$ cat config.mk
export PLATFORM = asap7
export DESIGN_NAME = razor_recovery_ctrl_flat
export DESIGN_NICKNAME = d
export VERILOG_FILES = /design/src/rtl/razor_recovery_ctrl_pkg.sv /design/src/rtl/razor_recovery_ctrl_if.sv /design/src/rtl/razor_recovery_ctrl_err_prio.sv /design/src/rtl/razor_recovery_ctrl.sv /design/src/flat_wrapper.sv
export SDC_FILE = /design/constraint.sdc
export NUM_CORES = 1
export LEC_CHECK = 0
export ABC_AREA = 1
export BUFFER_PORTS_ARGS = -buffer_cell BUFx2_ASAP7_75t_R
export CAP_MARGIN = 20
export CORE_MARGIN = 1
export CORE_UTILIZATION = 57
export CORNER = TC
export CTS_CLUSTER_DIAMETER = 40
export DETAILED_ROUTE_END_ITERATION = 16
export GPL_ROUTABILITY_DRIVEN = 0
export PLACE_DENSITY = 0.93
export SETUP_SLACK_MARGIN = 50.0
export SLEW_MARGIN = 15
export SYNTH_ARGS = -nofsm -noshare
export SYNTH_HDL_FRONTEND = slang
export SYNTH_HIERARCHICAL = 1
export SYNTH_MINIMUM_KEEP_SIZE = 0
export SYNTH_SLANG_ARGS = --single-unit
$ cat constraint.sdc
# times in ps, capacitances in fF
create_clock -name clk -period 880 [get_ports clk]
set_clock_uncertainty 5 [all_clocks]
set_input_delay 132 -clock clk [delete_from_list [all_inputs] [get_ports clk]]
set_output_delay 132 -clock clk [all_outputs]
set_load 0.5 [all_outputs]
$ cat src/rtl/razor_recovery_ctrl_pkg.sv
// Shared types and constants for the Razor error recovery controller.
// Holds the state encoding, stage indices and the saturating counter helper.
package razor_recovery_ctrl_pkg;

   localparam int PC_W  = 32;
   localparam int CNT_W = 16;

   localparam int STG_IFID  = 0;
   localparam int STG_IDEX  = 1;
   localparam int STG_EXMEM = 2;
   localparam int STG_MEMWB = 3;

   typedef enum logic [2:0] {
      ST_IDLE     = 3'd0,
      ST_FLUSH    = 3'd1,
      ST_REDIRECT = 3'd2,
      ST_GUARD    = 3'd3,
      ST_HALT     = 3'd4
   } state_t;

   function automatic logic [CNT_W-1:0] sat_inc(input logic [CNT_W-1:0] v);
      return (v == {CNT_W{1'b1}}) ? v : v + 1'b1;
   endfunction

endpackage

$ cat src/rtl/razor_recovery_ctrl_if.sv
// Bundle between the recovery controller and the Razor-protected pipeline.
// master = controller side, slave = pipeline/fetch side.
interface razor_recovery_ctrl_if
   import razor_recovery_ctrl_pkg::*;
#(
   parameter int NSTAGE = 4
) ();
   logic [NSTAGE-1:0]      err_in;
   logic [PC_W*NSTAGE-1:0] stage_pc;
   logic                   flush;
   logic                   stall;
   logic                   pc_load;
   logic [PC_W-1:0]        pc_target;
   logic                   recovering;
   logic                   fatal;
   logic [CNT_W-1:0]       err_count;

   modport master (
      input  err_in, stage_pc,
      output flush, stall, pc_load, pc_target, recovering, fatal, err_count
   );

   modport slave (
      output err_in, stage_pc,
      input  flush, stall, pc_load, pc_target, recovering, fatal, err_count
   );
endinterface

$ cat src/rtl/razor_recovery_ctrl_err_prio.sv
// Combinational oldest-stage select: highest asserted err bit picks its PC slice.
module razor_err_prio
   import razor_recovery_ctrl_pkg::*;
#(
   parameter int NSTAGE = 4
) (
   input  logic [NSTAGE-1:0]      i_err,
   input  logic [PC_W*NSTAGE-1:0] i_stage_pc,
   output logic                   o_any_err,
   output logic [PC_W-1:0]        o_sel_pc
);

   always_comb begin
      o_any_err = |i_err;
      o_sel_pc  = '0;
      // Ascending scan so the oldest (highest index) stage overrides younger ones
      for (int i = 0; i < NSTAGE; i++) begin
         if (i_err[i]) o_sel_pc = i_stage_pc[PC_W*i +: PC_W];
      end
   end

endmodule

$ cat src/rtl/razor_recovery_ctrl.sv
// Razor recovery sequencer: accept error, flush, redirect PC, guard refill,
// escalating to a sticky HALT after too many back-to-back recoveries.
module razor_recovery_ctrl
   import razor_recovery_ctrl_pkg::*;
#(
   parameter int NSTAGE       = 4,
   parameter int GUARD_CYCLES = 4,
   parameter int MAX_RETRY    = 3
) (
   input logic                  clk,
   input logic                  reset,
   razor_recovery_ctrl_if.master bus
);

   localparam logic [3:0] LP_GUARD = 4'(GUARD_CYCLES);
   localparam logic [3:0] LP_RETRY = 4'(MAX_RETRY);

   logic             w_any_err;
   logic [PC_W-1:0]  w_sel_pc;

   state_t           r_state, w_state_nxt;
   logic [3:0]       r_guard, w_guard_nxt;
   logic [3:0]       r_retry, w_retry_nxt;
   logic             w_accept;

   logic             r_flush, r_stall, r_pc_load, r_recovering, r_fatal;
   logic [PC_W-1:0]  r_pc_target;
   logic [CNT_W-1:0] r_err_count;

   razor_err_prio #(.NSTAGE(NSTAGE)) u_prio (
      .i_err      (bus.err_in),
      .i_stage_pc (bus.stage_pc),
      .o_any_err  (w_any_err),
      .o_sel_pc   (w_sel_pc)
   );

   always_comb begin
      w_state_nxt = r_state;
      w_guard_nxt = r_guard;
      w_retry_nxt = r_retry;
      w_accept    = 1'b0;
      case (r_state)
         ST_IDLE: begin
            if (w_any_err) begin
               w_accept    = 1'b1;
               w_state_nxt = ST_FLUSH;
            end
         end
         ST_FLUSH:    w_state_nxt = ST_REDIRECT;
         ST_REDIRECT: begin
            w_state_nxt = ST_GUARD;
            w_guard_nxt = LP_GUARD;
         end
         ST_GUARD: begin
            if (w_any_err) begin
               w_accept    = 1'b1;
               w_retry_nxt = r_retry + 4'd1;
               w_state_nxt = (w_retry_nxt > LP_RETRY) ? ST_HALT : ST_FLUSH;
            end else if (r_guard <= 4'd1) begin
               w_state_nxt = ST_IDLE;
               w_retry_nxt = '0;
               w_guard_nxt = '0;
            end else begin
               w_guard_nxt = r_guard - 4'd1;
            end
         end
         ST_HALT:     w_state_nxt = ST_HALT;
         default:     w_state_nxt = ST_IDLE;
      endcase
   end

   // Outputs are registered from the next state so they align with it
   always_ff @(posedge clk or posedge reset) begin
      if (reset) begin
         r_state      <= ST_IDLE;
         r_guard      <= '0;
         r_retry      <= '0;
         r_flush      <= 1'b0;
         r_stall      <= 1'b0;
         r_pc_load    <= 1'b0;
         r_recovering <= 1'b0;
         r_fatal      <= 1'b0;
         r_pc_target  <= '0;
         r_err_count  <= '0;
      end else begin
         r_state      <= w_state_nxt;
         r_guard      <= w_guard_nxt;
         r_retry      <= w_retry_nxt;
         r_flush      <= (w_state_nxt == ST_FLUSH) || (w_state_nxt == ST_HALT);
         r_stall      <= (w_state_nxt == ST_FLUSH) || (w_state_nxt == ST_REDIRECT) ||
                         (w_state_nxt == ST_HALT);
         r_pc_load    <= (w_state_nxt == ST_REDIRECT);
         r_recovering <= (w_state_nxt != ST_IDLE);
         r_fatal      <= (w_state_nxt == ST_HALT);
         if (w_accept) begin
            r_pc_target <= w_sel_pc;
            r_err_count <= sat_inc(r_err_count);
         end
      end
   end

   assign bus.flush      = r_flush;
   assign bus.stall      = r_stall;
   assign bus.pc_load    = r_pc_load;
   assign bus.pc_target  = r_pc_target;
   assign bus.recovering = r_recovering;
   assign bus.fatal      = r_fatal;
   assign bus.err_count  = r_err_count;

endmodule

$ cat src/flat_wrapper.sv
// flat-port wrapper written by rule: the top's interface ports become plain ports
module razor_recovery_ctrl_flat import razor_recovery_ctrl_pkg::*;
#(
   parameter int NSTAGE       = 4,
   parameter int GUARD_CYCLES = 4,
   parameter int MAX_RETRY    = 3
)
  (clk, reset, bus_err_in, bus_stage_pc, bus_flush, bus_stall, bus_pc_load, bus_pc_target, bus_recovering, bus_fatal, bus_err_count);
  razor_recovery_ctrl_if #(.NSTAGE(NSTAGE)) bus_i ();
  input logic clk;
  input logic reset;
  input wire logic [$bits(bus_i.err_in)-1:0] bus_err_in;
  input wire logic [$bits(bus_i.stage_pc)-1:0] bus_stage_pc;
  output wire logic [$bits(bus_i.flush)-1:0] bus_flush;
  output wire logic [$bits(bus_i.stall)-1:0] bus_stall;
  output wire logic [$bits(bus_i.pc_load)-1:0] bus_pc_load;
  output wire logic [$bits(bus_i.pc_target)-1:0] bus_pc_target;
  output wire logic [$bits(bus_i.recovering)-1:0] bus_recovering;
  output wire logic [$bits(bus_i.fatal)-1:0] bus_fatal;
  output wire logic [$bits(bus_i.err_count)-1:0] bus_err_count;
  assign bus_i.err_in = bus_err_in;
  assign bus_i.stage_pc = bus_stage_pc;
  assign bus_flush = bus_i.flush;
  assign bus_stall = bus_i.stall;
  assign bus_pc_load = bus_i.pc_load;
  assign bus_pc_target = bus_i.pc_target;
  assign bus_recovering = bus_i.recovering;
  assign bus_fatal = bus_i.fatal;
  assign bus_err_count = bus_i.err_count;
  razor_recovery_ctrl #(.NSTAGE(NSTAGE), .GUARD_CYCLES(GUARD_CYCLES), .MAX_RETRY(MAX_RETRY)) u_core (.clk(clk), .reset(reset), .bus(bus_i));
endmodule
==> impl_metrics.toml, run 1 <==
[status]
outcome = "finished, final reports clean"

[clock_tree]
cts_tree = "done"
clock_path_buffers = 2
ctsRootBufferMaster = "BUFx4"
ctsHoldBuffers = 0
post_cts_resized = 0
cts-htree-levels = 3
cts_sinks = 63
post-cts-setup-buffers = 0
cts.clk_slew.worst_paths_ps = 20
cts_buffers = 9
insertion_delay_ps = 62

[drt]
drc = 0
wl_m4_um = 212
vias = 5747
first_pass_iters = 3
via_per_inst = 6.01
route.m3.wl_um = 703
post_drt_wl_per_cell_um = 1.59
drt-m2-wl_um = 500
ant_nets = 0
finalWirelength_um = 1520
drt-initial-drc-count = 94

[synthesis]
ys_ff_latch = 63
syn_area_per_cell_um2 = 0.118
syn-instance-count = 638
synth_cell_types = 29
yosys_warnings = 34
synth-main-ff-cell = "DFFASRHQNx1"
async_flop_share_pct = 100
yosysSeqAreaShare_pct = 31.7
netlist_area_um2 = 75.5

[cells_and_area]
drive_above_1_share_pct = 26.9
syn_to_final_growth_pct = 21.2
nFillCells = 681
final_common_cell = "BUFx2"
postLayoutCellArea_um2 = 91.4
antenna_cells = 0
layout_common_cells = "BUFx2 (184), INVx1 (135), NAND2x1 (115), NOR2x1 (80), AOI21x1 (70)"
fin_nets = 1002

[die]
die_w_um = 13.5
fp.dieArea_um2 = 182
ios = 187
die_h_um = 13.5
initial_core_util_pct = 58.1
core_area_um2 = 130
num_rows = 42

[timing]
fin_crit_ps = 476
drv_slew = 0
finalCritPeriodShare_pct = 54.1
hold_viol = 0
finalSetupViolCount = 0
worst_pin_slew_ps = 224
rsz0062_at_grt = "no"
relSlewSlack_pct = 30.1
setup_tns_ps = 0
max_freq_mhz = 2100

[grt]
grt_pass1_wl_um = 2460
grt_pass1_vias = 5526
grt_usage_pct = 10.5
grt_max_degree = 66
grt_remaining_overflow = 0

[placement]
io_buffers = 186
dp_hpwl_um = 1230
placed_area_um2 = 89.6

[power]
power.density_mw_per_mm2 = 5160
power_leakage_uw = 0.0598
irDropWorstVdd_uv = 2210

[critical_path]
required_ps = 917
crit_path_start_kind = "input port"
cp_data_arrival_time_ps = 513
critPathKind = "input port to flip-flop"
cp-end-kind = "flip-flop"
critPathMaxFanout = 65

[worst_hold_path]
min_path_type = "flip-flop to flip-flop"

[job]
drv_cap = 0
[metal layers]
layer | vias to the layer above | track usage (%) | part of all wire (%)
M5 | 0 | 4.80 | 6.5
M3 | 379 | 20.3 | 46
M6 | 0 | 0 | 0
M4 | 121 | 5.94 | 14
M7 | - | 0 | 0
M1 | 2330 | - | -
M2 | 2917 | 21.0 | 33
[where the power goes]
| part | total, uW | internal (uW) | switching (uW) |
|---|---|---|---|
| clock network | 68.8 | 38.8 | 30.0 |
| logic | 248 | 113 | 136 |
| registers | 154 | 126 | 28.5 |
| total | 471 | 277 | 194 |
[synth_stat cells (2+ instances only)]
| cell | n | area, um2 |
|---|---|---|
| AND2x2 | 6 | 0.525 |
| AND3x1 | 5 | 0.437 |
| AO21x1 | 47 | 4.11 |
| AOI21x1 | 70 | 8.16 |
| BUFx12f | 10 | 2.62 |
| BUFx2 | 9 | 0.656 |
| BUFx3 | 5 | 0.437 |
| BUFx4f | 2 | 0.233 |
| BUFx6f | 8 | 1.17 |
| DFFASRHQNx1 | 63 | 23.9 |
| INVx1 | 136 | 5.95 |
| INVx2 | 2 | 0.117 |
| NAND2x1 | 115 | 10.1 |
| NAND2x2 | 3 | 0.437 |
| NAND3x1 | 3 | 0.481 |
| NOR2x1 | 80 | 7.00 |
| NOR2x2 | 2 | 0.292 |
| NOR3x1 | 2 | 0.321 |
| OA21x2 | 3 | 0.306 |
| OAI21x1 | 45 | 5.25 |
| OR3x1 | 4 | 0.350 |
| OR4x1 | 2 | 0.204 |
| XOR2x2 | 10 | 1.60 |
[logic make-up (layout without fill, tap and decap cells)]
kind of cell	Yosys count	in the layout	share of synthesized area, %
flops	63	63	31.7
buf+inv	172	344	14.8
xor+xnor	11	11	2.34
other cells	1	63	0.0580
compound gates	167	167	24.0
simple gates	224	224	27.2
[final timing paths]
kind | startpoint | end | slack [ps] | depth (start not counted)
max reg2reg | u_core/r_state[0]$_DFF_PP0_ | u_core/bus.err_count[11]$_DFFE_PP0P_ | 514 | 7
max | bus_err_in[0] | u_core/bus.err_count[11]$_DFFE_PP0P_ | 404 | 8
min in group asynchronous | reset | u_core/bus.err_count[13]$_DFFE_PP0P_ | 111 | 3
min | u_core/r_guard[3]$_DFFE_PP0P_ | u_core/r_guard[3]$_DFFE_PP0P_ | 54 | 1
max in group asynchronous | reset | u_core/bus.pc_target[13]$_DFFE_PP0P_ | 705 | 3
min reg2reg | u_core/r_guard[3]$_DFFE_PP0P_ | u_core/r_guard[3]$_DFFE_PP0P_ | 54 | 1
[critical path, cell delays in order]
cell     delay (ps)
BUFx2            82
OR4x1            40
NAND2x1          23
AOI21x1          44
BUFx3            88
INVx1            37
OR4x1            46
NAND2x1          12
[registers in the layout (all words and copies together), names as in the netlist]
register               flops
u_core/bus.pc_target      32
u_core/bus.err_count      16
u_core/r_guard             4
u_core/r_retry             4
u_core/r_state             2
u_core/bus.fatal           1
u_core/bus.flush           1
u_core/bus.pc_load         1
u_core/bus.recovering      1
u_core/bus.stall           1
[area by class of cell]
cell class / count / area (um2) / area share (%)
well taps: 84 / 2.45 / 2.68
repair buffers: 191 / 14.0 / 15.4
inverters: 138 / 6.08 / 6.65
multi-input cells: 402 / 40.3 / 44.1
flip-flops and latches: 63 / 23.9 / 26.1
clock inverters: 1 / 0.0729 / 0.0797
tie cells: 63 / 2.76 / 3.01
clock buffers: 14 / 1.81 / 1.98
[stage by stage]
| stage | instances | hold WS [ps] | worst slack (ps) | util [%] | total power (uW) |
|---|---|---|---|---|---|
| after global routing | 956 | 54.8 | 388 | 70.4 | 493 |
| final | 956 | 53.9 | 404 | 70.4 | 471 |
| after detailed placement | 941 | 53.2 | 320 | 69.0 | 406 |
| after CTS | 956 | 54.1 | 389 | 70.4 | 474 |
| after global placement | 941 | 54.3 | 324 | 69.0 | 400 |
| after floorplan | 700 | 51.0 | 476 | - | 359 |
No activity file was read; power rests on OpenSTA's default activity.
==> run 2: changes to the inputs <==
--- a/config.mk
+++ b/config.mk
@@ -9,12 +9,12 @@
 export BUFFER_PORTS_ARGS = -buffer_cell BUFx2_ASAP7_75t_R
 export CAP_MARGIN = 20
 export CORE_MARGIN = 1
-export CORE_UTILIZATION = 57
+export CORE_UTILIZATION = 48
 export CORNER = TC
 export CTS_CLUSTER_DIAMETER = 40
 export DETAILED_ROUTE_END_ITERATION = 16
 export GPL_ROUTABILITY_DRIVEN = 0
-export PLACE_DENSITY = 0.93
+export PLACE_DENSITY = 0.84
 export SETUP_SLACK_MARGIN = 50.0
 export SLEW_MARGIN = 15
 export SYNTH_ARGS = -nofsm -noshare
==> constraint.sdc (replaced) <==
# times in ps, capacitances in fF
create_clock -name clk -period 390 [get_ports clk]
set_clock_uncertainty 5 [all_clocks]
set_input_delay 58.5 -clock clk [delete_from_list [all_inputs] [get_ports clk]]
set_output_delay 58.5 -clock clk [all_outputs]
set_load 0.5 [all_outputs]
==> impl_metrics.toml, run 2 (synthesis results as in run 1) <==
[die]
ios = 187
fp.dieArea_um2 = 211
core_area_um2 = 155
die_h_um = 14.5
die_w_um = 14.5
num_rows = 46
initial_core_util_pct = 48.7

[cells_and_area]
antenna_cells = 0
final-seq-area_um2 = 23.9
fin_nets = 1013
largest_reg_flops = 32
multi_input_area_um2 = 40.3
nFillCells = 852
layout_common_cells = "BUFx2 (183), INVx1 (135), NAND2x1 (115), NOR2x1 (80), AOI21x1 (70)"
final_common_cell = "BUFx2"
drive_above_1_share_pct = 27.9
syn_to_final_growth_pct = 22.7
fin_cells = 976
fin_util_pct = 59.8

[placement]
place_inst = 951
dp_hpwl_um = 1220
io_buffers = 186

[grt]
grt_usage_pct = 9.35
grt_remaining_overflow = 0
grt_pass1_wl_um = 2570
grt_pass1_vias = 5579
grt_max_degree = 65

[timing]
drv_slew = 0
finalSetupViolCount = 0
finalCritPeriodShare_pct = 79.7
relSlewSlack_pct = 35.7
rsz0062_at_grt = "no"
setup_tns_ps = 0
worst_pin_slew_ps = 206
max_freq_mhz = 3220
hold_viol = 0
fin_crit_ps = 311

[power]
irDropWorstVdd_uv = 6070
power.density_mw_per_mm2 = 11600
power_leakage_uw = 0.0609

[clock_tree]
cts.clk_slew.worst_paths_ps = 24
post_cts_resized = 0
cts_sinks = 63
insertion_delay_ps = 63
clock_path_buffers = 2
cts-htree-levels = 3
ctsRootBufferMaster = "BUFx4"
cts_buffers = 9
cts_tree = "done"

[drt]
post_drt_wl_per_cell_um = 1.60
route.m3.wl_um = 682
drt-initial-drc-count = 68
via_per_inst = 5.93
first_pass_iters = 4
wl_m4_um = 203
ant_nets = 0
vias = 5783
drt-m2-wl_um = 559
finalWirelength_um = 1560
drc = 0

[critical_path]
required_ps = 433
critPathKind = "flip-flop to flip-flop"
critPathMaxFanout = 10
crit_path_start_kind = "flip-flop"
cp-end-kind = "flip-flop"
cp_data_arrival_time_ps = 353

[worst_hold_path]
min_path_type = "input port to asynchronous set/reset pin"

[job]
drv_cap = 0

[status]
outcome = "finished, final reports clean"
run 2: cell count changes in the layout (fill, tap and decap cells not counted), sizes merged:
cell | before | now
BUF | 205 | 211
INV | 139 | 145
run 2: final cells by class:
cell class | count | share of cell area, %
inverter | 138 | 6.57
timing repair buffer | 202 | 16.6
clock buffer | 9 | 0.992
clock inverter | 7 | 0.630
sequential | 63 | 25.8
multi-input combinational | 402 | 43.6
tie | 63 | 2.98
tap | 92 | 2.90
run 2: final timing paths:
| check | cells after the start | slack [ps] | endpoint | start |
|---|---|---|---|---|
| max in group asynchronous | 3 | 262 | u_core/bus.pc_target[14]$_DFFE_PP0P_ | reset |
| max reg2reg | 7 | 79 | u_core/bus.err_count[0]$_DFFE_PP0P_ | u_core/bus.err_count[0]$_DFFE_PP0P_ |
| max | 7 | 79 | u_core/bus.err_count[0]$_DFFE_PP0P_ | u_core/bus.err_count[0]$_DFFE_PP0P_ |
| min in group clk | 4 | 26 | u_core/bus.pc_target[0]$_DFFE_PP0P_ | bus_stage_pc[96] |
| min | 2 | 24 | u_core/bus.err_count[14]$_DFFE_PP0P_ | reset |
| min reg2reg | 1 | 50 | u_core/bus.err_count[14]$_DFFE_PP0P_ | u_core/bus.err_count[15]$_DFFE_PP0P_ |
run 2: power by group:
part / switching, uW / leakage (uW) / internal [uW] / total [uW]
sequential: 64.4 / 0.0105 / 284 / 348
combinational: 315 / 0.0487 / 285 / 600
clock: 78.4 / 0.00174 / 50.0 / 128
total: 458 / 0.0609 / 619 / 1080
run 2: critical path: stages, from the launching register on:
cell	delay, ps
DFFASRHQNx1	80
NOR2x2	27
NAND2x2	27
NOR2x2	27
NAND3x2	25
OAI21x1	35
BUFx6f	34
XOR2x2	32
run 2: metal layers:
layer	share of wire (%)	track usage, %	up-vias
M1	-	-	2353
M2	36	20.3	2961
M3	44	16.6	358
M4	13	5.16	111
M5	7.2	4.31	0
M6	0	0	0
M7	0	0	-
run 2: per-stage QoR:
step           setup slack (ps)  area [um2]  hold WS [ps]  power (uW)
2_1_floorplan              59.4        78.2          51.0         810
4_1_cts                    58.5        91.8          23.9        1050
3_5_place_dp               40.2        90.3          54.3         919
3_3_place_gp               43.2        90.3          53.5         910
5_1_grt                    69.6        92.6          22.6        1130
6_report                   79.3        92.6          24.0        1080
run 2: repair_timing:
| item | 4_1_cts | 5_1_grt |
|---|---|---|
| setup buffers | 0 | 9 |
| hold buffers | 0 | 0 |
| setup endpoints to repair | 0 | 2 |
==> run 3: changes to the inputs <==
==> constraint.sdc (replaced) <==
# times in ps, capacitances in fF
create_clock -name clk -period 260 [get_ports clk]
set_clock_uncertainty 5 [all_clocks]
set_input_delay 39 -clock clk [delete_from_list [all_inputs] [get_ports clk]]
set_output_delay 39 -clock clk [all_outputs]
set_load 0.5 [all_outputs]
==> impl_metrics.toml, run 3 (synthesis results as in run 1) <==
[timing]
rsz0062_at_grt = "yes"
worst_pin_slew_ps = 172
fin_crit_ps = 257
finalCritPeriodShare_pct = 99.0
drv_slew = 0
max_freq_mhz = 3890
hold_viol = 0
finalSetupViolCount = 0
relSlewSlack_pct = 46.2

[clock_tree]
cts_buffers = 9
insertion_delay_ps = 61
cts_sinks = 63
cts_tree = "done"
clock_path_buffers = 2
ctsRootBufferMaster = "BUFx4"
cts.clk_slew.worst_paths_ps = 20
cts-htree-levels = 3

[drt]
first_pass_iters = 4
ant_nets = 0
wl_m4_um = 228
via_per_inst = 5.88
finalWirelength_um = 1780
drt-m2-wl_um = 597
route.m3.wl_um = 846
top_layer_used = "M5"
drc = 0
drt-initial-drc-count = 91
post_drt_wl_per_cell_um = 1.64
vias = 6389

[die]
die_w_um = 14.5
initial_core_util_pct = 48.7
core_area_um2 = 155
ios = 187
fp.dieArea_um2 = 211
num_rows = 46
die_h_um = 14.5

[placement]
place_inst = 985
placed_area_um2 = 94.0
io_buffers = 186
dp_hpwl_um = 1280

[cells_and_area]
fin_nets = 1123
syn_to_final_growth_pct = 42.8
antenna_cells = 0
final_common_cell = "BUFx2"
fin_util_pct = 69.6
fin_cells = 1086
layout_common_cells = "BUFx2 (158), BUFx3 (129), INVx1 (117), NAND2x1 (111), AOI21x1 (70)"
drive_above_1_share_pct = 41.2
postLayoutCellArea_um2 = 108
largest_reg_flops = 32

[grt]
grt_remaining_overflow = 0
grt_max_degree = 65
grt_pass1_wl_um = 2840
grt_pass1_vias = 6230
grt_usage_pct = 10.4

[critical_path]
critPathKind = "flip-flop to flip-flop"
reg2reg_to = "u_core/bus.err_count[13]$_DFFE_PP0P_"
cp-end-kind = "flip-flop"
max_stage_delay_ps = 67
rr_startpoint = "u_core/r_state[0]$_DFF_PP0_"
crit_path_start_kind = "flip-flop"
reg2reg_depth = 7
cpMostUsedCell = "BUFx3"
crit_chain = "BUFx3 > NAND2x2 > AOI21x1 > BUFx3 > NAND3x2 > NOR2x1 > XOR2x2"
cp_data_arrival_time_ps = 299
rrSetupSlack_ps = 3
crit_slowest_cell = "DFFASRHQNx1"
required_ps = 302
critPathMaxFanout = 5

[worst_hold_path]
min_path_type = "input port to asynchronous set/reset pin"

[power]
irDropWorstVdd_uv = 7000
power_leakage_uw = 0.0851
power.density_mw_per_mm2 = 21100

[job]
drv_cap = 0

[status]
outcome = "finished, final reports clean"
-- run 3: cell type report --
type / instances / area (um2)
flip-flops and latches: 63 / 23.9
well taps: 92 / 2.68
tie cells: 63 / 2.76
fillers: 789 / 47.2
clock buffers: 16 / 2.16
inverters: 138 / 6.43
multi-input cells: 402 / 42.5
repair buffers: 312 / 27.4
-- run 3: where the power goes --
group	total [uW]	leakage (uW)	internal, uW	switching, uW
combinational	1520	0.0717	834	688
sequential	498	0.0105	426	71.8
clock	256	0.00285	155	101
total	2280	0.0851	1410	861
-- run 3: repair_timing --
action | in CTS | in global routing
setup buffers | 45 | 33
hold buffers | 0 | 0
endpoints found under the setup margin | 87 | 103
pin swaps | 20 | 10
cloned | 7 | 0
gates resized for setup | 77 | 30
-- run 3: worst max-delay path by stage --
stage	from	to	slack [ps]	cells after the start
floorplan	bus_err_in[1]	u_core/bus.err_count[13]$_DFFE_PP0P_	-49	8
global placement	bus_err_in[3]	u_core/bus.err_count[13]$_DFFE_PP0P_	-5	7
detailed placement	bus_err_in[3]	u_core/bus.pc_target[6]$_DFFE_PP0P_	-7	8
CTS	u_core/r_state[0]$_DFF_PP0_	u_core/bus.err_count[0]$_DFFE_PP0P_	7	7
global route	u_core/bus.err_count[1]$_DFFE_PP0P_	u_core/bus.err_count[7]$_DFFE_PP0P_	-4	7
finish	u_core/r_state[0]$_DFF_PP0_	u_core/bus.err_count[13]$_DFFE_PP0P_	3	7
-- run 3: through the flow --
step	total power, uW	hold WS [ps]	TNS [ps]	setup slack (ps)
after floorplan	1280	51.0	-1386	-49.5
after global placement	1520	53.3	-48.7	-5.08
after detailed placement	1540	53.8	-114	-7.30
after CTS	2110	4.94	0	6.88
after global routing	2360	0.0513	-26.8	-4.30
final	2280	0.444	0	2.69
-- run 3: metal layers --
layer | up-vias | global-route usage, %
M3 | 409 | 20.0
M2 | 3293 | 21.7
M5 | 0 | 4.37
M7 | - | 0
M4 | 116 | 4.73
M6 | 0 | 0
M1 | 2571 | -
-- run 3: worst max-delay path, delay by kind of cell, from the launching register on --
family	cells	cell delay (ps)
compound gates	1	23
xor+xnor	1	36
buf+inv	2	58
flops	1	67
simple gates	3	53
